--- src/rtl/mic_volume_meter_pkg.sv ---
// ============================================================================
//  Module   : mic_pkg
//  Purpose  : Shared widths, code-point helpers and level quantiser for the
//             microphone volume meter and its consumers.
//  Revision : 1.0 - initial release
// ============================================================================
`default_nettype none

package mic_pkg;

  // Default mic sample width (unsigned offset-binary)
  localparam int unsigned DEF_SAMPLE_W = 12;
  // Default published level width; the game block sizes its volume input from this
  localparam int unsigned DEF_LEVEL_W  = 5;

  // Mid-scale code for a given sample width: 2^(w-1)
  function automatic int unsigned mid_code(input int unsigned w);
    return 32'd1 << (w - 1);
  endfunction

  // Full-scale code for a given sample width: 2^w - 1
  function automatic int unsigned full_code(input int unsigned w);
    return (32'd1 << w) - 32'd1;
  endfunction

  // Quantise an amplitude to a level by dropping the low-order bits
  function automatic int unsigned amp_to_level(input int unsigned amp,
                                               input int unsigned shift);
    return amp >> shift;
  endfunction

endpackage

`default_nettype wire

--- src/rtl/mic_volume_meter_if.sv ---
// ============================================================================
//  Module   : mic_volume_meter_if
//  Purpose  : Sample stream in / volume level out bundle of the volume meter.
//  Revision : 1.0 - initial release
// ============================================================================
`default_nettype none

interface mic_volume_meter_if
  import mic_pkg::*;
#(
  parameter int unsigned SAMPLE_W = DEF_SAMPLE_W,
  parameter int unsigned LEVEL_W  = DEF_LEVEL_W
);

  logic                sample_valid;
  logic [SAMPLE_W-1:0] sample;
  logic [LEVEL_W-1:0]  volume;
  logic                volume_valid;
  logic                clip;

  // Sample producer / level consumer side
  modport master (
    output sample_valid, sample,
    input  volume, volume_valid, clip
  );

  // Volume meter side
  modport slave (
    input  sample_valid, sample,
    output volume, volume_valid, clip
  );

endinterface

`default_nettype wire

--- src/rtl/mic_volume_meter_amplitude.sv ---
// ============================================================================
//  Module   : mic_amplitude
//  Purpose  : Stage 1 - absolute deviation from mid-scale plus clip detect,
//             registered together with a valid bit.
//  Revision : 1.0 - initial release
// ============================================================================
`default_nettype none

module mic_amplitude
  import mic_pkg::*;
#(
  parameter int unsigned SAMPLE_W = DEF_SAMPLE_W
) (
  input  wire logic                clk,
  input  wire logic                rst_n,
  input  wire logic                valid_i,
  input  wire logic [SAMPLE_W-1:0] sample_i,
  output logic      [SAMPLE_W-2:0] amp_o,
  output logic                     is_clip_o,
  output logic                     valid_o
);

  localparam logic [SAMPLE_W-1:0] C_MID  = SAMPLE_W'(mid_code(SAMPLE_W));
  localparam logic [SAMPLE_W-1:0] C_FULL = SAMPLE_W'(full_code(SAMPLE_W));

  logic [SAMPLE_W-2:0] amp_d, amp_q;
  logic                is_clip_d, is_clip_q;
  logic                valid_q;

  // Fold the sample about mid-scale; both rails count as clipping
  always_comb begin
    amp_d     = '0;
    is_clip_d = (sample_i == '0) || (sample_i == C_FULL);
    if (sample_i >= C_MID) begin
      amp_d = (SAMPLE_W-1)'(sample_i - C_MID);
    end else begin
      amp_d = (SAMPLE_W-1)'(C_MID - 1'b1 - sample_i);
    end
  end

  // Capture amplitude/clip only for valid samples; valid follows the strobe
  always_ff @(posedge clk or negedge rst_n) begin
    if (!rst_n) begin
      amp_q     <= '0;
      is_clip_q <= 1'b0;
      valid_q   <= 1'b0;
    end else begin
      valid_q <= valid_i;
      if (valid_i) begin
        amp_q     <= amp_d;
        is_clip_q <= is_clip_d;
      end
    end
  end

  assign amp_o     = amp_q;
  assign is_clip_o = is_clip_q;
  assign valid_o   = valid_q;

endmodule

`default_nettype wire

--- src/rtl/mic_volume_meter.sv ---
// ============================================================================
//  Module   : mic_volume_meter
//  Purpose  : Windowed peak meter: per WINDOW samples, publish the quantised
//             peak deviation from mid-scale with a one-cycle valid pulse and a
//             clip flag. Closing sample to publish latency is 3 cycles.
//  Options  : MIC_VOLUME_HOLD_EN - peak-hold with one-level-per-window decay.
//  Revision : 1.0 - initial release
// ============================================================================
`default_nettype none

module mic_volume_meter
  import mic_pkg::*;
#(
  parameter int unsigned SAMPLE_W    = DEF_SAMPLE_W,
  parameter int unsigned LEVEL_W     = DEF_LEVEL_W,
  parameter int unsigned WINDOW      = 4000,
  parameter int unsigned NOISE_FLOOR = 2
) (
  input  wire logic         clk,
  input  wire logic         rst_n,
  mic_volume_meter_if.slave bus
);

  localparam int unsigned     AMP_W = SAMPLE_W - 1;
  localparam int unsigned     CNT_W = (WINDOW > 1) ? $clog2(WINDOW) : 1;
  localparam int unsigned     SHIFT = SAMPLE_W - 1 - LEVEL_W;
  localparam logic [CNT_W-1:0] LAST = CNT_W'(WINDOW - 1);

  // Stage 1 outputs
  logic [AMP_W-1:0] s1_amp;
  logic             s1_clip;
  logic             s1_v;

  // Stage 2 state
  logic [AMP_W-1:0] peak_d, peak_q;
  logic             clip_acc_d, clip_acc_q;
  logic [CNT_W-1:0] cnt_d, cnt_q;
  logic [AMP_W-1:0] snap_peak_d, snap_peak_q;
  logic             snap_clip_d, snap_clip_q;
  logic             snap_v_d, snap_v_q;
  logic [AMP_W-1:0] max_amp;

  // Stage 3 state
  logic [LEVEL_W-1:0] level_raw, level;
  logic [LEVEL_W-1:0] volume_d, volume_q;
  logic [LEVEL_W-1:0] new_volume;
  logic               clip_d, clip_q;
  logic               vv_d, vv_q;

  mic_amplitude #(
    .SAMPLE_W (SAMPLE_W)
  ) u_amp (
    .clk       (clk),
    .rst_n     (rst_n),
    .valid_i   (bus.sample_valid),
    .sample_i  (bus.sample),
    .amp_o     (s1_amp),
    .is_clip_o (s1_clip),
    .valid_o   (s1_v)
  );

  // Stage 2: track the window peak; the closing sample snapshots and re-arms
  always_comb begin
    peak_d      = peak_q;
    clip_acc_d  = clip_acc_q;
    cnt_d       = cnt_q;
    snap_peak_d = snap_peak_q;
    snap_clip_d = snap_clip_q;
    snap_v_d    = 1'b0;
    max_amp     = (s1_amp > peak_q) ? s1_amp : peak_q;
    if (s1_v) begin
      if (cnt_q == LAST) begin
        snap_peak_d = max_amp;
        snap_clip_d = clip_acc_q | s1_clip;
        snap_v_d    = 1'b1;
        peak_d      = '0;
        clip_acc_d  = 1'b0;
        cnt_d       = '0;
      end else begin
        peak_d      = max_amp;
        clip_acc_d  = clip_acc_q | s1_clip;
        cnt_d       = cnt_q + 1'b1;
      end
    end
  end

  // Stage 3: quantise the snapshot and gate out the noise floor
  always_comb begin
    level_raw = LEVEL_W'(amp_to_level(32'(snap_peak_q), SHIFT));
    level     = (32'(level_raw) < NOISE_FLOOR) ? '0 : level_raw;
  end

`ifdef MIC_VOLUME_HOLD_EN
  logic [LEVEL_W-1:0] decayed;

  // Remembered level falls by one per window, never below zero
  always_comb begin
    decayed    = (volume_q == '0) ? '0 : volume_q - 1'b1;
    new_volume = (level > decayed) ? level : decayed;
  end
`else
  // Output follows the latest window directly
  always_comb begin
    new_volume = level;
  end
`endif

  // Stage 3 publish: outputs change only on a snapshot
  always_comb begin
    volume_d = volume_q;
    clip_d   = clip_q;
    vv_d     = snap_v_q;
    if (snap_v_q) begin
      volume_d = new_volume;
      clip_d   = snap_clip_q;
    end
  end

  // Pipeline registers for stages 2 and 3
  always_ff @(posedge clk or negedge rst_n) begin
    if (!rst_n) begin
      peak_q      <= '0;
      clip_acc_q  <= 1'b0;
      cnt_q       <= '0;
      snap_peak_q <= '0;
      snap_clip_q <= 1'b0;
      snap_v_q    <= 1'b0;
      volume_q    <= '0;
      clip_q      <= 1'b0;
      vv_q        <= 1'b0;
    end else begin
      peak_q      <= peak_d;
      clip_acc_q  <= clip_acc_d;
      cnt_q       <= cnt_d;
      snap_peak_q <= snap_peak_d;
      snap_clip_q <= snap_clip_d;
      snap_v_q    <= snap_v_d;
      volume_q    <= volume_d;
      clip_q      <= clip_d;
      vv_q        <= vv_d;
    end
  end

  assign bus.volume       = volume_q;
  assign bus.volume_valid = vv_q;
  assign bus.clip         = clip_q;

endmodule

`default_nettype wire

--- src/flat_wrapper.sv ---
// flat-port wrapper written by rule: the top's interface ports become plain ports
module mic_volume_meter_flat import mic_pkg::*;
#(
  parameter int unsigned SAMPLE_W    = DEF_SAMPLE_W,
  parameter int unsigned LEVEL_W     = DEF_LEVEL_W,
  parameter int unsigned WINDOW      = 4000,
  parameter int unsigned NOISE_FLOOR = 2
)
  (clk, rst_n, bus_sample_valid, bus_sample, bus_volume, bus_volume_valid, bus_clip);
  mic_volume_meter_if #(.SAMPLE_W(SAMPLE_W), .LEVEL_W(LEVEL_W)) bus_i ();
  input  wire logic clk;
  input  wire logic rst_n;
  input wire logic [$bits(bus_i.sample_valid)-1:0] bus_sample_valid;
  input wire logic [$bits(bus_i.sample)-1:0] bus_sample;
  output wire logic [$bits(bus_i.volume)-1:0] bus_volume;
  output wire logic [$bits(bus_i.volume_valid)-1:0] bus_volume_valid;
  output wire logic [$bits(bus_i.clip)-1:0] bus_clip;
  assign bus_i.sample_valid = bus_sample_valid;
  assign bus_i.sample = bus_sample;
  assign bus_volume = bus_i.volume;
  assign bus_volume_valid = bus_i.volume_valid;
  assign bus_clip = bus_i.clip;
  mic_volume_meter #(.SAMPLE_W(SAMPLE_W), .LEVEL_W(LEVEL_W), .WINDOW(WINDOW), .NOISE_FLOOR(NOISE_FLOOR)) u_core (.clk(clk), .rst_n(rst_n), .bus(bus_i));
endmodule
--- config.mk ---
export PLATFORM = ihp-sg13g2
export DESIGN_NAME = mic_volume_meter_flat
export DESIGN_NICKNAME = d
export VERILOG_FILES = /design/src/rtl/mic_volume_meter_pkg.sv /design/src/rtl/mic_volume_meter_if.sv /design/src/rtl/mic_volume_meter_amplitude.sv /design/src/rtl/mic_volume_meter.sv /design/src/flat_wrapper.sv
export SDC_FILE = /design/constraint.sdc
export NUM_CORES = 1
export LEC_CHECK = 0
export ABC_AREA = 1
export BUFFER_PORTS_ARGS = -buffer_cell sg13g2_buf_2
export CORE_MARGIN = 20
export CORE_UTILIZATION = 45
export CTS_CLUSTER_SIZE = 4
export DETAILED_ROUTE_END_ITERATION = 7
export PLACE_DENSITY_LB_ADDON = 0.15
export SLEW_MARGIN = 20
export SYNTH_ARGS = -nofsm -noshare
export SYNTH_HDL_FRONTEND = slang
export SYNTH_SLANG_ARGS = --single-unit
--- constraint.sdc ---
create_clock -name clk -period 1.42 [get_ports clk]
set_clock_uncertainty 0.1 [all_clocks]
set_input_delay 0.426 -clock clk [delete_from_list [all_inputs] [get_ports clk]]
set_output_delay 0.426 -clock clk [all_outputs]
set_load 0.02 [all_outputs]
--- ihp-sg13g2_excerpts/config.mk ---
# Some lines of ihp-sg13g2/config.mk
# The design's config.mk overrides what is set with ?=.
export DONT_USE_CELLS += \
sg13g2_lgcp_1 \
sg13g2_sighold \
sg13g2_slgcp_1 \
sg13g2_dfrbp_2
export IO_PLACER_V ?= Metal2
export IO_PLACER_H ?= Metal3
export CORE_MARGIN ?= 17.5
export PLACE_DENSITY ?= 0.65
export MIN_ROUTING_LAYER    ?= Metal2
export MAX_ROUTING_LAYER    ?= Metal5
--- ihp-sg13g2_excerpts/tech.lef ---
# Some lines of ihp-sg13g2/lef/sg13g2_tech.lef
LAYER Metal2
  TYPE ROUTING ;
  DIRECTION VERTICAL ;
  PITCH 0.48 ;
  WIDTH 0.20 ;
END Metal2
LAYER Metal3
  TYPE ROUTING ;
  DIRECTION HORIZONTAL ;
  PITCH 0.42 ;
  WIDTH 0.20 ;
END Metal3
LAYER Metal4
  TYPE ROUTING ;
  DIRECTION VERTICAL ;
  PITCH 0.48 ;
  WIDTH 0.20 ;
END Metal4
LAYER Metal5
  TYPE ROUTING ;
  DIRECTION HORIZONTAL ;
  PITCH 0.42 ;
  WIDTH 0.20 ;
END Metal5
# Some lines of ihp-sg13g2/lef/sg13g2_stdcell.lef
SITE CoreSite
  CLASS CORE ;
  SIZE 0.48 BY 3.78 ;
END CoreSite
--- ihp-sg13g2_excerpts/setRC.tcl ---
# Some lines of ihp-sg13g2/setRC.tcl
# kohm/um and pF/um, for estimates until the routed wires are extracted.
set_layer_rc -layer Metal2 -resistance 2.53519E-03 -capacitance 1.69121E-04
set_layer_rc -layer Metal3 -resistance 1.54329E-03 -capacitance 1.82832E-04
set_layer_rc -layer Metal4 -resistance 6.31424E-04 -capacitance 1.66454E-04
set_layer_rc -layer Metal5 -resistance 6.84051E-04 -capacitance 8.57431E-05
set_wire_rc -signal -resistance 2.07259E-03 -capacitance 1.73072E-04
set_wire_rc -clock -resistance 2.48603E-03 -capacitance 1.44812E-04
--- ihp-sg13g2_excerpts/cells.lib ---
/* An excerpt, not the whole library; the values are those that the flow read. Cells: for some kinds
   of gate, the type with the most instances after synthesis of run 1. It also covers part of the
   worst setup path after synthesis of run 1. Some of that path's arcs have their delay table, in
   full. Everything else is left out. */
/* ihp-sg13g2/lib/sg13g2_stdcell_typ_1p20V_25C.lib */
library (sg13g2_stdcell_typ_1p20V_25C) {
  delay_model : table_lookup;
  capacitive_load_unit (1,pf);
  leakage_power_unit : "1pW";
  time_unit : "1ns";
  voltage_unit : "1V";
  nom_temperature : 25;
  nom_voltage : 1.2;
  operating_conditions (sg13g2_stdcell_typ_1p20V_25C) {
    process : 1;
    temperature : 25;
    voltage : 1.2;
  }
  lu_table_template (TIMING_DELAY_7x7ds1) {
    variable_1 : input_net_transition;
    variable_2 : total_output_net_capacitance;
  }
  cell (sg13g2_dfrbpq_1) {
    area : 48.9888;
    cell_leakage_power : 510.516;
    pin (Q) {
      direction : "output";
      function : "IQ";
      max_capacitance : 0.3;
    }
    pin (CLK) {
      direction : "input";
      capacitance : 0.00276968;
      rise_capacitance : 0.00296935;
      fall_capacitance : 0.00253673;
    }
    pin (D) {
      direction : "input";
      capacitance : 0.00141962;
      rise_capacitance : 0.00140953;
      fall_capacitance : 0.00142972;
    }
    pin (RESET_B) {
      direction : "input";
      capacitance : 0.00508666;
      rise_capacitance : 0.00509659;
      fall_capacitance : 0.00507838;
    }
    ff (IQ,IQN) {
      clear : "RESET_B'";
      clocked_on : "CLK";
      next_state : "D";
    }
  }
  cell (sg13g2_inv_1) {
    area : 5.4432;
    cell_leakage_power : 63.0032;
    pin (Y) {
      direction : "output";
      function : "!(A)";
      max_capacitance : 0.3;
    }
    pin (A) {
      direction : "input";
      capacitance : 0.00286745;
      rise_capacitance : 0.0029192;
      fall_capacitance : 0.00281571;
    }
  }
  cell (sg13g2_inv_2) {
    area : 7.2576;
    pin (Y) {
      direction : "output";
      function : "!(A)";
      max_capacitance : 0.6;
      timing () {
        related_pin : "A";
        timing_sense : negative_unate;
        timing_type : combinational;
        cell_fall (TIMING_DELAY_7x7ds1) {
          index_1 ("0.0186, 0.0966, 0.174, 0.3294, 0.6408, 1.263, 2.5074");
          index_2 ("0.001, 0.0468, 0.078, 0.1296, 0.216, 0.36, 0.6");
          values ( \
            "0.0173028, 0.0716669, 0.106156, 0.163123, 0.258475, 0.417396, 0.68226", \
            "0.0342181, 0.117249, 0.15504, 0.213225, 0.308645, 0.46743, 0.732307", \
            "0.0429622, 0.15119, 0.195612, 0.259395, 0.357625, 0.516723, 0.781222", \
            "0.0539328, 0.201876, 0.259013, 0.336465, 0.4471, 0.613105, 0.878538", \
            "0.0687964, 0.27678, 0.354385, 0.456963, 0.594909, 0.787725, 1.07158", \
            "0.0883517, 0.380479, 0.491683, 0.632519, 0.819937, 1.06572, 1.40555", \
            "0.113438, 0.515765, 0.676644, 0.88139, 1.14059, 1.48104, 1.92428" \
          );
        }
      }
    }
    pin (A) {
      direction : "input";
      capacitance : 0.00567488;
      rise_capacitance : 0.0057764;
      fall_capacitance : 0.00557335;
    }
  }
  cell (sg13g2_nand2_1) {
    area : 7.2576;
    cell_leakage_power : 81.2456;
    pin (Y) {
      direction : "output";
      function : "!(A*B)";
      max_capacitance : 0.3;
    }
    pin (A) {
      direction : "input";
      capacitance : 0.00288593;
      rise_capacitance : 0.00292764;
      fall_capacitance : 0.00284422;
    }
    pin (B) {
      direction : "input";
      capacitance : 0.00297812;
      rise_capacitance : 0.00309603;
      fall_capacitance : 0.0028602;
    }
  }
  cell (sg13g2_nand3_1) {
    area : 9.072;
    pin (Y) {
      direction : "output";
      function : "!(A*B*C)";
      max_capacitance : 0.3;
      timing () {
        related_pin : "A";
        timing_sense : negative_unate;
        timing_type : combinational;
        cell_fall (TIMING_DELAY_7x7ds1) {
          index_1 ("0.0186, 0.0966, 0.174, 0.3294, 0.6408, 1.263, 2.5074");
          index_2 ("0.001, 0.0234, 0.039, 0.0648, 0.108, 0.18, 0.3");
          values ( \
            "0.0439296, 0.180243, 0.273306, 0.426913, 0.684112, 1.11264, 1.82685", \
            "0.0694206, 0.217081, 0.310674, 0.464647, 0.722055, 1.15111, 1.86538", \
            "0.0856332, 0.252329, 0.347774, 0.502035, 0.759518, 1.18809, 1.90242", \
            "0.108146, 0.311207, 0.416124, 0.575859, 0.834069, 1.2623, 1.97746", \
            "0.140848, 0.401689, 0.527262, 0.708536, 0.98259, 1.41476, 2.12781", \
            "0.187646, 0.531913, 0.692326, 0.915855, 1.23504, 1.70455, 2.43509", \
            "0.254861, 0.712685, 0.926169, 1.21319, 1.61689, 2.17871, 2.99382" \
          );
        }
      }
    }
    pin (A) {
      direction : "input";
      capacitance : 0.00287977;
      rise_capacitance : 0.00291574;
      fall_capacitance : 0.0028438;
    }
    pin (B) {
      direction : "input";
      capacitance : 0.00300949;
      rise_capacitance : 0.00311491;
      fall_capacitance : 0.00290407;
    }
    pin (C) {
      direction : "input";
      capacitance : 0.00297917;
      rise_capacitance : 0.00310025;
      fall_capacitance : 0.00285809;
    }
  }
  cell (sg13g2_nor2_1) {
    area : 7.2576;
    cell_leakage_power : 82.9235;
    pin (Y) {
      direction : "output";
      function : "!(A+B)";
      max_capacitance : 0.3;
    }
    pin (A) {
      direction : "input";
      capacitance : 0.00304068;
      rise_capacitance : 0.00301218;
      fall_capacitance : 0.00306918;
    }
    pin (B) {
      direction : "input";
      capacitance : 0.00291906;
      rise_capacitance : 0.00299277;
      fall_capacitance : 0.00284534;
    }
  }
}
# Yosys cells after proc, flatten, opt, wreduce, memory -nomap -nowiden

Cells that the tools add are included.

Flip-flop bits (word level): 57
Latch bits: 0
Memory bits (writable): 0
Bits in read-only memories: 0
Bits of input ports: 15
Output and inout port bits: 7
Word-level logic and storage cells: 32
Memories kept: 0

Add/sub/neg operators: 3
Multiply operators: 0
Div/mod/pow operators: 0
$lt $le $gt $ge: 3
Equal/unequal tests: 2
Shift-type cells: 0
Muxes and demuxes: 8
Bitwise gates (word level): 1
Reduce and logical (&&, ||, !) cells: 3

Operators by type and width:

| kind                     | count |
|---|---|
| $mux W11                 | 3 |
| $eq A12 B12 Y1 const B   | 2 |
| $add A12 B1 Y12 const B  | 1 |
| $ge A12 B12 Y1 const B   | 1 |
| $logic_not A12 Y1        | 1 |
| $mux W12                 | 1 |
| $gt A11 B11 Y1           | 1 |
| $sub A11 B1 Y11 const B  | 1 |
| $sub A11 B11 Y11 const A | 1 |
| $lt A5 B2 Y1 const B     | 1 |
| $mux W5                  | 1 |
| $mux W1                  | 3 |
| $reduce_and A2 Y1        | 1 |
| $logic_or A1 B1 Y1       | 1 |
| $or A1 B1 Y1             | 1 |

# Longest topological paths before layout

Gate-level depths: netlist of run 1.

Depth in word-level cells: 3
Depth in mapped cells: 16
Gate-level depth less buffers: 16

# Modules after synthesis

Synthesis of run 1 repeated with hierarchy kept, for this count alone.

Cells, all modules: 312
Area, all modules: 4739.0 um^2

By module, submodules not included:

| module           | instances | cells an instance | area each (um^2) |
|---|---|---|---|
| mic_volume_meter | 1         | 235               | 3487.1 |
| mic_amplitude    | 1         | 77                | 1251.9 |

# Least setup slack after synthesis of run 1

OpenSTA, ideal clock, no wires.

Path type: reg-to-reg
Start point: register u_core.cnt_q[2]
End point: register u_core.cnt_q[11]
Setup time: 125 ps
Arrival time: 1042 ps
Slack: 153 ps
Cell stages (with the launch flop): 15
Buffers on the path: 0
Clock period less this slack: 1267 ps
Path through: dfrbpq_1 > nand4_1 > nor2_2 > inv_2 > nor2_2 > inv_2 > nor2_2 > nand3_1 > inv_2 > nand2_2 > nor2b_2 > nand2_2 > inv_2 > nor2_2 > nor3_2

Cells in the longest elaborated chain, start to end: 2

Ends and longest elaborated chain:

| item                                                     | line                                           | text |
|---|---|---|
| start, declared                                          | mic_volume_meter.sv:37                         | `logic [CNT_W-1:0] cnt_d, cnt_q;` |
| start signal, assigned                                   | mic_volume_meter.sv:134                        | `cnt_q <= cnt_d;` |
| $add A12 B1 Y12 / $eq A12 B12 Y1 (equally long branches) | mic_volume_meter.sv:82, mic_volume_meter.sv:72 |  |
| $mux W12 (*)                                             | mic_volume_meter.sv:72                         | `if (cnt_q == LAST) begin` |

Mark *: on every way between the ends. The rest lies on a longest branch, timed or not.
A chain may end at the register's enable or synchronous reset.

# Use of the excerpt's cells after synthesis of run 1

Cells by type:

| cell type                     | count | area (um^2) |
|---|---|---|
| nand2_1                       | 61    | 442.7 |
| dfrbpq_1                      | 51    | 2498.4 |
| inv_1                         | 29    | 157.9 |
| nand3_1                       | 28    | 254.0 |
| nor2_1                        | 25    | 181.4 |
| inv_2                         | 6     | 43.5 |
| types not in the excerpt (19) | 102   | 1132.1 |
| total                         | 302   | 4710.1 |

# Slew, load and delay along the worst setup path after synthesis of run 1

OpenSTA, ideal clock, no wires.

Path type: reg-to-reg
Launch clock arrival: 0.0000 ns

Arcs:

| cell type | timing arc | edges        | slew at the input (ns) | load capacitance (pF) | cell delay (ns) | arrival at the output (ns) |
|---|---|---|---|---|---|---|
| dfrbpq_1  | CLK -> Q   | rise -> rise | 0.0000                 | 0.0120                | 0.1795          | 0.1795 |
| nand4_1   | C -> Y     | rise -> fall | 0.0596                 | 0.0085                | 0.1528          | 0.3322 |
| nor2_2    | B -> Y     | fall -> rise | 0.1323                 | 0.0058                | 0.0756          | 0.4078 |
| inv_2     | A -> Y     | rise -> fall | 0.0616                 | 0.0085                | 0.0381          | 0.4460 |
| nor2_2    | B -> Y     | fall -> rise | 0.0266                 | 0.0058                | 0.0480          | 0.4940 |
| inv_2     | A -> Y     | rise -> fall | 0.0434                 | 0.0055                | 0.0288          | 0.5228 |
| nor2_2    | B -> Y     | fall -> rise | 0.0190                 | 0.0140                | 0.0708          | 0.5936 |
| nand3_1   | A -> Y     | rise -> fall | 0.0786                 | 0.0056                | 0.0931          | 0.6867 |
| inv_2     | A -> Y     | fall -> rise | 0.0793                 | 0.0116                | 0.0504          | 0.7372 |
| nand2_2   | A -> Y     | rise -> fall | 0.0417                 | 0.0083                | 0.0510          | 0.7882 |
| nor2b_2   | A -> Y     | fall -> rise | 0.0411                 | 0.0117                | 0.0694          | 0.8577 |
| nand2_2   | A -> Y     | rise -> fall | 0.0692                 | 0.0110                | 0.0663          | 0.9240 |
| inv_2     | A -> Y     | fall -> rise | 0.0531                 | 0.0087                | 0.0381          | 0.9620 |
| nor2_2    | B -> Y     | rise -> fall | 0.0315                 | 0.0054                | 0.0290          | 0.9910 |
| nor3_2    | C -> Y     | fall -> rise | 0.0273                 | 0.0014                | 0.0507          | 1.0418 |

Arrival time: 1.0418 ns
Required time: 1.1951 ns
Slack: 0.1533 ns

==> flow_summary_export.csv, run 1 <==
group,metric,value,unit
run_status,status,"finished with violations",
run_status,violations,"setup timing",
clocking,clock_latency,0.24,ns
route,avgRoutedWirePerCell,20.1,um
yosys,syn_nets,317,
yosys,synthTopCellsByArea,"dfrbpq_1, nand2_1, nand3_1, xor2_1, nor2_1",
yosys,syn_avg_cell_area,15.6,sq um
route,dr_wl_metal4,177,um
grt,track_usage,0.0553,
power_and_ir_drop,p_clk_frac,0.143,
worst_setup_path,critical_path_class,"register to register",
clocking,clock_path_buffers,2,
yosys,synth.top_cell.area_share,0.530,
finish,final_core_util,0.559,
power_and_ir_drop,powerDensity,699,mW/mm^2
yosys,ys_seq_area_frac,0.530,
placement,dp_hpwl,5720,um
clocking,cts_tree,"done",
grt,grt_pass1_wl,12600,um
power_and_ir_drop,intPower,2.96,mW
sta,drv_fanout,0,
finish,drive_gt1_frac,0.235,
worst_setup_path,cp.arrival,1.46,ns
worst_setup_path,cp-end-kind,"register",
power_and_ir_drop,switching_power,0.950,mW
route,postRouteWirelength,7760,um
clocking,cts_sinks,51,
yosys,synth_seq_cells,51,
power_and_ir_drop,ir_worst_vdd,6.36,mV
route,antenna_left,0,
grt,grt-ovfl-total,0,
worst_setup_path,cpMostUsedCell,"buf_1",
sta,slew_headroom,0.896,
worst_setup_path,cpLargestDelayFamily,"buffers and inverters",
sta,period_share,1.02,
job,drv_cap,0,
yosys,synthFlopType,"dfrbpq_1",
sta,hold_viol,0,
worst_hold_path,min_path_type,"register to register",
route,drc_errors,0,
worst_setup_path,cp_max_fo,2,
worst_setup_path,start_kind,"register",
floorplanning,initial_core_util,0.471,
sta,worstMarginPinSlew,0.260,ns
power_and_ir_drop,seq_power_share,0.622,
clocking,h-tree-depth,3,
floorplanning,die_h,142,um
worst_setup_path,max_stage_delay,0.20,ns
finish,layout.nets,399,
yosys,yosysMostFrequentCell,"nand2_1",
worst_setup_path,path_buf_inv,14,
power_and_ir_drop,leakage,303,nW
route,drtPass1Iterations,4,
finish,antenna_cells_inserted,0,
placement,io_buffers,21,
sta,drv_slew,0,
placement,postPlaceCellArea,0.00515,sq mm
floorplanning,ios,22,
floorplanning,nWellTaps,0,
sta,finalCriticalPeriod,1.44,ns
clocking,clkSlewWorstSetupHoldPaths,0.05,ns
route,dr_total_vias,2158,
clocking,cts_buffers,9,
clocking,cts-root-buf,"buf_4",
worst_setup_path,path_cells,"buf_1 -> buf_1 -> buf_1 -> buf_1 -> buf_1 -> buf_1 -> buf_1 -> buf_1 -> buf_1 -> buf_1 -> buf_1 -> buf_1 -> buf_1 -> buf_2 -> nor2_2 -> a21oi_1",
grt,grt_pass1_vias,2237,
floorplanning,fp.dieW,142,um
sta,fmax,693,MHz
placement,place_ws,-0.0908,ns
sta,finalSetupViolCount,1,
power_and_ir_drop,share_comb_of_total_power,0.234,
yosys,netlist_area,0.00471,sq mm
yosys,yosys_warnings,1,
yosys,synthCells,302,
floorplanning,coreArea,0.0100,sq mm
worst_setup_path,critPathSlowestCell,"dfrbpq_1",
route,via_per_inst,5.58,
placement,globalplace.congestion,0.501,
sta,layout_setup_ws,-0.0235,ns
worst_setup_path,worst_ep_required_time,1.44,ns
sta,rsz0062_at_grt,"true",
finish,area_delta_synth_final,18.8,%
route,drt_first_iter_violations,108,
floorplanning,rows,26,
grt,grt_max_degree,9,
route,wl_metal3,3650,um
yosys,yosysTopAreaCell,"dfrbpq_1",
route,metal2_length,3940,um
yosys,yosysUniqueCellTypes,25,
floorplanning,dieArea,0.0203,sq mm
power_and_ir_drop,swShare,0.243,
yosys,synth_common_cells,"nand2_1, dfrbpq_1, inv_1",
finish,stdcell_area,0.00559,sq mm
grt,antenna_found_initial,0,
## power by group through the flow
stage | logic, mW | registers (mW) | clock network [mW]
floorplan | 0.522 | 2.40 | 0
global placement | 0.723 | 2.43 | 0
detailed placement | 0.732 | 2.44 | 0
CTS | 0.793 | 2.42 | 0.580
global route | 1.02 | 2.45 | 0.631
finish | 0.915 | 2.43 | 0.560
## sequential cells by signal, indices dropped and copies added (netlist names)
register and cells:
u_core.bus.volume 5, u_core.snap_v_q 1, u_core.cnt_q 12, u_core.snap_peak_q 5
u_core.bus.volume_valid 1, u_core.clip_acc_q 1, u_core.peak_q 11, u_core.u_amp.is_clip_o 1
u_core.bus.clip 1, u_core.u_amp.amp_o 11, u_core.u_amp.valid_o 1, u_core.snap_clip_q 1
## cells in the final DEF (no fill, tap or decap), drive strengths merged
| cell type | netlist | layout |
|---|---|---|
| xor2 | 13 | 13 |
| nor2 | 33 | 33 |
| nor3 | 10 | 10 |
| o21ai | 6 | 6 |
| nor2b | 6 | 6 |
| inv | 35 | 40 |
| a22oi | 3 | 3 |
| buf | 8 | 88 |
| nand3 | 28 | 28 |
| nand2b | 1 | 1 |
| nand2 | 65 | 65 |
| nand4 | 7 | 7 |
| nand3b | 1 | 1 |
| a21oi | 19 | 19 |
| dfrbpq | 51 | 51 |
| mux2 | 5 | 5 |
| nor4 | 5 | 5 |
| xnor2 | 5 | 5 |
| and2 | 1 | 1 |
## worst paths after layout
check                                               endpoint                              start  slack, ns  cells after the start
min in group asynchronous        u_core.cnt_q[6]$_DFFE_PN0P_                              rst_n       0.36                      2
hold reg to reg                  u_core.cnt_q[2]$_DFFE_PN0P_        u_core.cnt_q[2]$_DFFE_PN0P_       0.19                      1
setup reg to reg           u_core.u_amp.amp_o[2]$_DFFE_PN0P_  u_core.u_amp.amp_o[2]$_DFFE_PN0P_      -0.02                     16
hold / removal                   u_core.cnt_q[2]$_DFFE_PN0P_        u_core.cnt_q[2]$_DFFE_PN0P_       0.19                      1
max in group asynchronous  u_core.u_amp.amp_o[4]$_DFFE_PN0P_                              rst_n       0.59                      3
setup / recovery           u_core.u_amp.amp_o[2]$_DFFE_PN0P_  u_core.u_amp.amp_o[2]$_DFFE_PN0P_      -0.02                     16
## per-stage QoR
stage | power (mW) | cells | TNS [ns] | hold WS [ns]
detailed placement | 3.17 | 349 | -0.529 | 0.183
floorplan | 2.92 | 302 | 0 | 0.0911
global placement | 3.15 | 349 | -0.533 | 0.178
global route | 4.11 | 387 | -1.59 | 0.183
finish | 3.91 | 387 | -0.0235 | 0.186
CTS | 3.79 | 369 | 0 | 0.196
## what timing repair did
| item | in CTS | in global routing |
|---|---|---|
| pin swaps | 3 | 9 |
| setup buffers | 6 | 19 |
| endpoints found under the setup margin | 13 | 15 |
| resized for setup | 10 | 25 |
| hold buffers | 0 | 0 |
## per-layer routing
layer / share of wire / vias to the layer above / global-route usage
Metal4: 0.023 / 0 / 0
Metal3: 0.47 / 21 / 0.0952
Metal2: 0.51 / 946 / 0.130
Metal5: 0 / - / 0
Metal1: - / 1191 / -
## kinds of logic after synthesis
kind of cell	synth area share
XOR/XNOR	0.0555
flip-flops	0.530
AO/OA/AOI/OAI	0.0551
AND/OR/NAND/NOR	0.284
multiplexers	0.0193
buffers and inverters	0.0559
## layout make-up
class	count	area, sq um
timing repair buffer	79	693
sequential	51	2510
multi-input combinational	208	2020
clock buffer	9	131
inverter	35	209
clock inverter	5	27.2
fill	565	4410
Power figures use the tool's default switching activity.
==> run 2, diff against run 1 <==
- PLACE_DENSITY_LB_ADDON: 0.15 -> not set
- SYNTH_HIERARCHICAL: not set -> 1
==> run 2 against run 1 <==
The flow now finishes without violations. Critical endpoint is now u_core/snap_peak_q[6]$_DFFE_PN0P_. Utilization shrank 0.24 points. Critical path type unchanged. Flip-flop and latch count is the same. Power shrank 3.9%. Hold slack lost 0.0032 ns. Count of clock-buffer cells in the layout is the same. Cell area is essentially flat. Global-route usage shrank 0.30 points.
==> flow_summary_export.csv, run 2 <==
group,metric,value,unit
run_status,status,"complete, no violations",
route,via_per_inst,5.51,
yosys,synthCells,312,
grt,grt_max_degree,9,
floorplanning,initial_core_util,0.472,
clocking,clkSlewWorstSetupHoldPaths,0.05,ns
yosys,ys_seq_area_frac,0.527,
sta,hold_viol,0,
yosys,yosysMostFrequentCell,"nand2_1",
floorplanning,die_h,143,um
clocking,postCtsHoldBufs,0,
route,dr_total_vias,2188,
placement,dp_hpwl,5610,um
finish,largest_reg_flops,12,
clocking,clock_latency,0.23,ns
clocking,clock_path_buffers,2,
sta,drv_slew,0,
worst_setup_path,cp.arrival,1.41,ns
yosys,synth_common_cells,"nand2_1, dfrbpq_1, nor2_1",
worst_setup_path,path_cells,"inv_1 -> a22oi_1 -> nand3_1 -> nor4_2 -> nand4_1 -> buf_1 -> nand2_2 -> buf_1 -> nand2_2 -> nand3_1 -> nand2_1",
finish,antenna_cells_inserted,0,
floorplanning,fp.dieW,143,um
sta,finalSetupViolCount,0,
worst_hold_path,min_path_type,"register to register",
worst_setup_path,max_stage_delay,0.22,ns
worst_setup_path,critPathSlowestCell,"dfrbpq_1",
sta,drv_fanout,0,
placement,postPlaceCellArea,0.00518,sq mm
sta,slew_headroom,0.910,
route,drt_first_iter_violations,103,
route,drtPass1Iterations,6,
sta,finalCriticalPeriod,1.40,ns
placement,place_ws,-0.0315,ns
sta,worstMarginPinSlew,0.226,ns
floorplanning,ios,22,
grt,track_usage,0.0523,
finish,stdcell_area,0.00560,sq mm
yosys,yosysUniqueCellTypes,27,
finish,layout_commonest_cell,"nand2_1",
route,avgRoutedWirePerCell,18.7,um
worst_setup_path,cp-end-kind,"register",
finish,drive_gt1_frac,0.224,
route,postRouteWirelength,7410,um
clocking,cts_buffers,9,
floorplanning,nWellTaps,0,
yosys,synth_seq_cells,51,
route,drc_errors,0,
placement,io_buffers,21,
floorplanning,dieArea,0.0203,sq mm
yosys,synthFlopType,"dfrbpq_1",
grt,antenna_found_initial,0,
worst_setup_path,worst_ep_required_time,1.44,ns
grt,grt_pass1_wl,12200,um
job,drv_cap,0,
finish,layout.nets,409,
worst_setup_path,cp_max_fo,5,
sta,fmax,715,MHz
floorplanning,rows,26,
yosys,yosys_warnings,5,
floorplanning,coreArea,0.0100,sq mm
power_and_ir_drop,powerDensity,671,mW/mm^2
clocking,cts-root-buf,"buf_4",
yosys,syn_avg_cell_area,15.2,sq um
clocking,cts_sinks,51,
yosys,netlist_area,0.00474,sq mm
finish,regMostFlops,"u_core/cnt_q",
placement,globalplace.congestion,0.512,
worst_setup_path,start_kind,"register",
grt,grt-ovfl-total,0,
finish,area_delta_synth_final,18.1,%
route,antenna_left,0,
power_and_ir_drop,leakage,298,nW
yosys,synth.top_cell.area_share,0.527,
yosys,yosysTopAreaCell,"dfrbpq_1",
worst_setup_path,critical_path_class,"register to register",
sta,rsz0062_at_grt,"true",
grt,grt_pass1_vias,2223,
yosys,syn_nets,327,
sta,period_share,0.985,
finish,final_cell_mix,"nand2_1, buf_1, dfrbpq_1",
sta,layout_setup_ws,0.0213,ns
clocking,h-tree-depth,3,
yosys,synthTopCellsByArea,"dfrbpq_1, nand2_1, nor2_1, nand3_1, xor2_1",
power_and_ir_drop,ir_worst_vdd,10.2,mV
clocking,cts_tree,"done",
==> run 2: cell types whose count changed after synthesis, moves of 2 or more <==
cell,change
a22oi_1,+2
nand2_1,+10
buf_1,-3
inv_1,+5
nor2_1,+14
nor4_1,-3
xnor2_1,-3
inv_2,-5
buf_8,+2
nand4_1,-5
nor3_1,-2
==> run 2: cell type report <==
type / instances / area, sq um
clock buffers: 9 / 131
clock inverters: 5 / 27.2
fillers: 592 / 4450
inverters: 35 / 196
multi-input cells: 219 / 2050
flip-flops and latches: 51 / 2510
repair buffers: 78 / 679
==> run 2: final timing paths <==
check | start | to | slack, ns | cells past startpoint
max | u_core/u_amp/amp_o[4]$_DFFE_PN0P_ | u_core/snap_peak_q[6]$_DFFE_PN0P_ | 0.02 | 11
min | u_core/cnt_q[4]$_DFFE_PN0P_ | u_core/cnt_q[4]$_DFFE_PN0P_ | 0.18 | 1
max reg2reg | u_core/u_amp/amp_o[4]$_DFFE_PN0P_ | u_core/snap_peak_q[6]$_DFFE_PN0P_ | 0.02 | 11
min reg2reg | u_core/cnt_q[4]$_DFFE_PN0P_ | u_core/cnt_q[4]$_DFFE_PN0P_ | 0.18 | 1
max in group asynchronous | rst_n | u_core/u_amp/amp_o[9]$_DFFE_PN0P_ | 0.56 | 3
min in group asynchronous | rst_n | u_core/cnt_q[2]$_DFFE_PN0P_ | 0.30 | 1
==> run 2: critical path: cells and delay by family (launching register included) <==
family / cells / cell delay (ns)
AO/OA/AOI/OAI: 1 / 0.13
buffers and inverters: 3 / 0.25
flip-flops: 1 / 0.22
AND/OR/NAND/NOR: 7 / 0.59
==> run 2: cells by family after synthesis <==
group,count (synthesis),synth area share
AND/OR/NAND/NOR,171,0.295
flip-flops,51,0.527
buffers and inverters,42,0.0590
AO/OA/AOI/OAI,29,0.0574
XOR/XNOR,15,0.0459
multiplexers,4,0.0153
==> run 2: timing repair <==
item | CTS | global route
cloned | 0 | 0
endpoints found under the setup margin | 14 | 15
pin swaps | 2 | 20
gates resized for setup | 3 | 33
endpoints found under the hold margin | 0 | 0
setup buffers | 5 | 13
==> run 2: per-layer routing <==
metal,track usage,vias to the layer above,wire [um]
Metal3,0.0882,22,3470
Metal2,0.125,966,3870
Metal5,0,-,0
Metal1,-,1200,-
Metal4,0,0,74
==> run 2: per-stage QoR <==
step | hold WS (ns) | utilization | instances | total power [mW] | TNS, ns
5_1_grt | 0.200 | 0.557 | 397 | 3.95 | -1.22
3_5_place_dp | 0.182 | 0.515 | 365 | 3.10 | -0.148
6_report | 0.183 | 0.557 | 397 | 3.76 | 0
4_1_cts | 0.191 | 0.536 | 384 | 3.66 | 0
2_1_floorplan | 0.0911 | - | 312 | 2.86 | 0
3_3_place_gp | 0.173 | 0.515 | 365 | 3.08 | -0.0518
==> run 2: where the power goes <==
part / switching (mW) / total [mW] / internal, mW
Clock: 0.302 / 0.546 / 0.244
Sequential: 0.133 / 2.41 / 2.28
Combinational: 0.449 / 0.798 / 0.349
Total: 0.883 / 3.76 / 2.87
==> run 3, diff against run 2 <==
- CELL_PAD_IN_SITES_DETAIL_PLACEMENT: not set -> 0
- CELL_PAD_IN_SITES_GLOBAL_PLACEMENT: not set -> 1
- CORE_MARGIN: 20 -> 24
- PLACE_DENSITY_LB_ADDON: not set -> 0.1
==> run 3 against run 2 <==
The run now ends with setup timing unresolved. Global-route usage decreased by 0.28 points. Wire length is 5.5% higher. Critical path type unchanged. Combinational power grew 11%. Clock power decreased by 0.9%. Sequential power hardly changed. Largest power group unchanged. Utilization increased by 1.2 points. Power rose by 2.1%. Register-to-register slack got worse by 0.05 ns. Via count increased by 0.64%. Critical endpoint is now u_core/peak_q[9]$_DFFE_PN0P_. Hold slack about the same. Count of clock-buffer cells in the layout is the same.
==> flow_summary_export.csv, run 3 (synthesis results as in run 2) <==
group,metric,value,unit
floorplanning,initial_core_util,0.472,
sta,layout_setup_ws,-0.0244,ns
clocking,cts-root-buf,"buf_4",
route,dr_wl_metal4,58,um
route,wl_metal3,3810,um
clocking,cts_sinks,51,
finish,largest_reg_flops,12,
finish,final_cell_mix,"buf_1, nand2_1, dfrbpq_1",
clocking,clock_path_buffers,2,
placement,io_buffers,21,
route,drc_errors,0,
worst_setup_path,critical_path_class,"register to register",
grt,track_usage,0.0495,
route,via_per_inst,5.37,
worst_setup_path,start_kind,"register",
worst_setup_path,reg2regPathDepth,11,
route,drtPass1Iterations,4,
run_status,violations,"setup timing",
worst_hold_path,min_path_type,"register to register",
finish,fin_cells,410,
finish,layout.nets,422,
route,avgRoutedWirePerCell,19.1,um
worst_setup_path,cp_max_fo,4,
sta,period_share,1.02,
clocking,postCtsHoldBufs,0,
grt,grt_max_degree,9,
floorplanning,fp.dieW,151,um
route,drt_first_iter_violations,102,
worst_hold_path,hold_depth,1,
finish,area_delta_synth_final,20.6,%
finish,regMostFlops,"u_core/cnt_q",
placement,postPlaceCellArea,0.00530,sq mm
power_and_ir_drop,power,3.83,mW
worst_setup_path,cp.arrival,1.46,ns
power_and_ir_drop,ir_worst_vdd,5.46,mV
grt,grt_pass1_vias,2341,
clocking,cts_tree,"done",
placement,place_ws,-0.0119,ns
finish,drive_gt1_frac,0.234,
route,antenna_left,0,
sta,finalCriticalPeriod,1.44,ns
sta,drv_slew,0,
floorplanning,rows,26,
route,dr_total_vias,2202,
finish,antenna_cells_inserted,0,
floorplanning,dieArea,0.0227,sq mm
placement,dpl.cell_count,380,
placement,globalplace.congestion,0.482,
job,drv_cap,0,
clocking,h-tree-depth,3,
grt,antenna_found_initial,0,
sta,fmax,692,MHz
floorplanning,ios,22,
sta,holdWs,0.183,ns
grt,grt-ovfl-total,0,
grt,grt_pass1_wl,12800,um
route,metal2_length,3950,um
clocking,clock_latency,0.23,ns
sta,finalSetupViolCount,4,
floorplanning,coreArea,0.0100,sq mm
power_and_ir_drop,powerDensity,671,mW/mm^2
sta,drv_fanout,0,
sta,slew_headroom,0.879,
finish,layout_commonest_cell,"buf_1",
clocking,cts_buffers,9,
route,top_layer,"Metal4",
sta,worstMarginPinSlew,0.304,ns
power_and_ir_drop,leakage,294,nW
sta,rsz0062_at_grt,"true",
route,postRouteWirelength,7820,um
run_status,status,"finished with violations",
finish,fillers,578,
worst_setup_path,cp-end-kind,"register",
worst_setup_path,worst_ep_required_time,1.43,ns
floorplanning,nWellTaps,0,
placement,dp_hpwl,5990,um
finish,stdcell_area,0.00571,sq mm
clocking,clkSlewWorstSetupHoldPaths,0.05,ns
floorplanning,die_h,151,um
sta,hold_viol,0,
run 3: critical path: stages (launching register included):
cell,delay (ns)
dfrbpq_2,0.20
inv_4,0.03
a22oi_1,0.10
nor2b_2,0.14
nand2_2,0.06
nor4_2,0.15
nand4_1,0.12
buf_2,0.11
buf_2,0.09
nand3_1,0.06
nand3_1,0.10
nand2_1,0.06
run 3: per-stage QoR:
step           utilization  setup TNS, ns
2_1_floorplan            -              0
3_3_place_gp         0.527         -0.109
3_5_place_dp         0.527        -0.0119
4_1_cts              0.544              0
5_1_grt              0.569          -1.75
6_report             0.569        -0.0469
run 3: repair_timing:
item / in CTS / in global routing
setup buffers: 0 / 16
pin swaps: 0 / 19
resized for setup: 4 / 38
setup endpoints to repair: 11 / 15
run 3: path summary, 6_finish.rpt:
| kind | from | end | slack, ns |
|---|---|---|---|
| max in group asynchronous | rst_n | u_core/peak_q[8]$_DFFE_PN0P_ | 0.56 |
| worst max-delay path | u_core/u_amp/amp_o[2]$_DFFE_PN0P_ | u_core/peak_q[9]$_DFFE_PN0P_ | -0.02 |
| worst min-delay path | u_core/cnt_q[4]$_DFFE_PN0P_ | u_core/cnt_q[4]$_DFFE_PN0P_ | 0.18 |
| worst max register to register | u_core/u_amp/amp_o[2]$_DFFE_PN0P_ | u_core/peak_q[9]$_DFFE_PN0P_ | -0.02 |
| worst min register to register | u_core/cnt_q[4]$_DFFE_PN0P_ | u_core/cnt_q[4]$_DFFE_PN0P_ | 0.18 |
| min in group asynchronous | rst_n | u_core/cnt_q[7]$_DFFE_PN0P_ | 0.32 |
run 3: area by class of cell:
type / count / area (sq um) / area share
multi-input combinational: 219 / 2060 / 0.361
sequential: 51 / 2520 / 0.440
clock buffer: 9 / 131 / 0.0229
timing repair buffer: 91 / 775 / 0.136
clock inverter: 5 / 27.2 / 0.00476
inverter: 35 / 201 / 0.0352
run 3: power breakdown:
group | total, mW | internal, mW | switching (mW)
logic | 0.886 | 0.398 | 0.488
clock network | 0.541 | 0.244 | 0.297
registers | 2.41 | 2.29 | 0.121
total | 3.83 | 2.93 | 0.906
run 3: metal layers:
layer / up-vias / track usage
Metal3: 16 / 0.0888
Metal5: - / 0
Metal4: 0 / 0
Metal1: 1225 / -
Metal2: 961 / 0.112
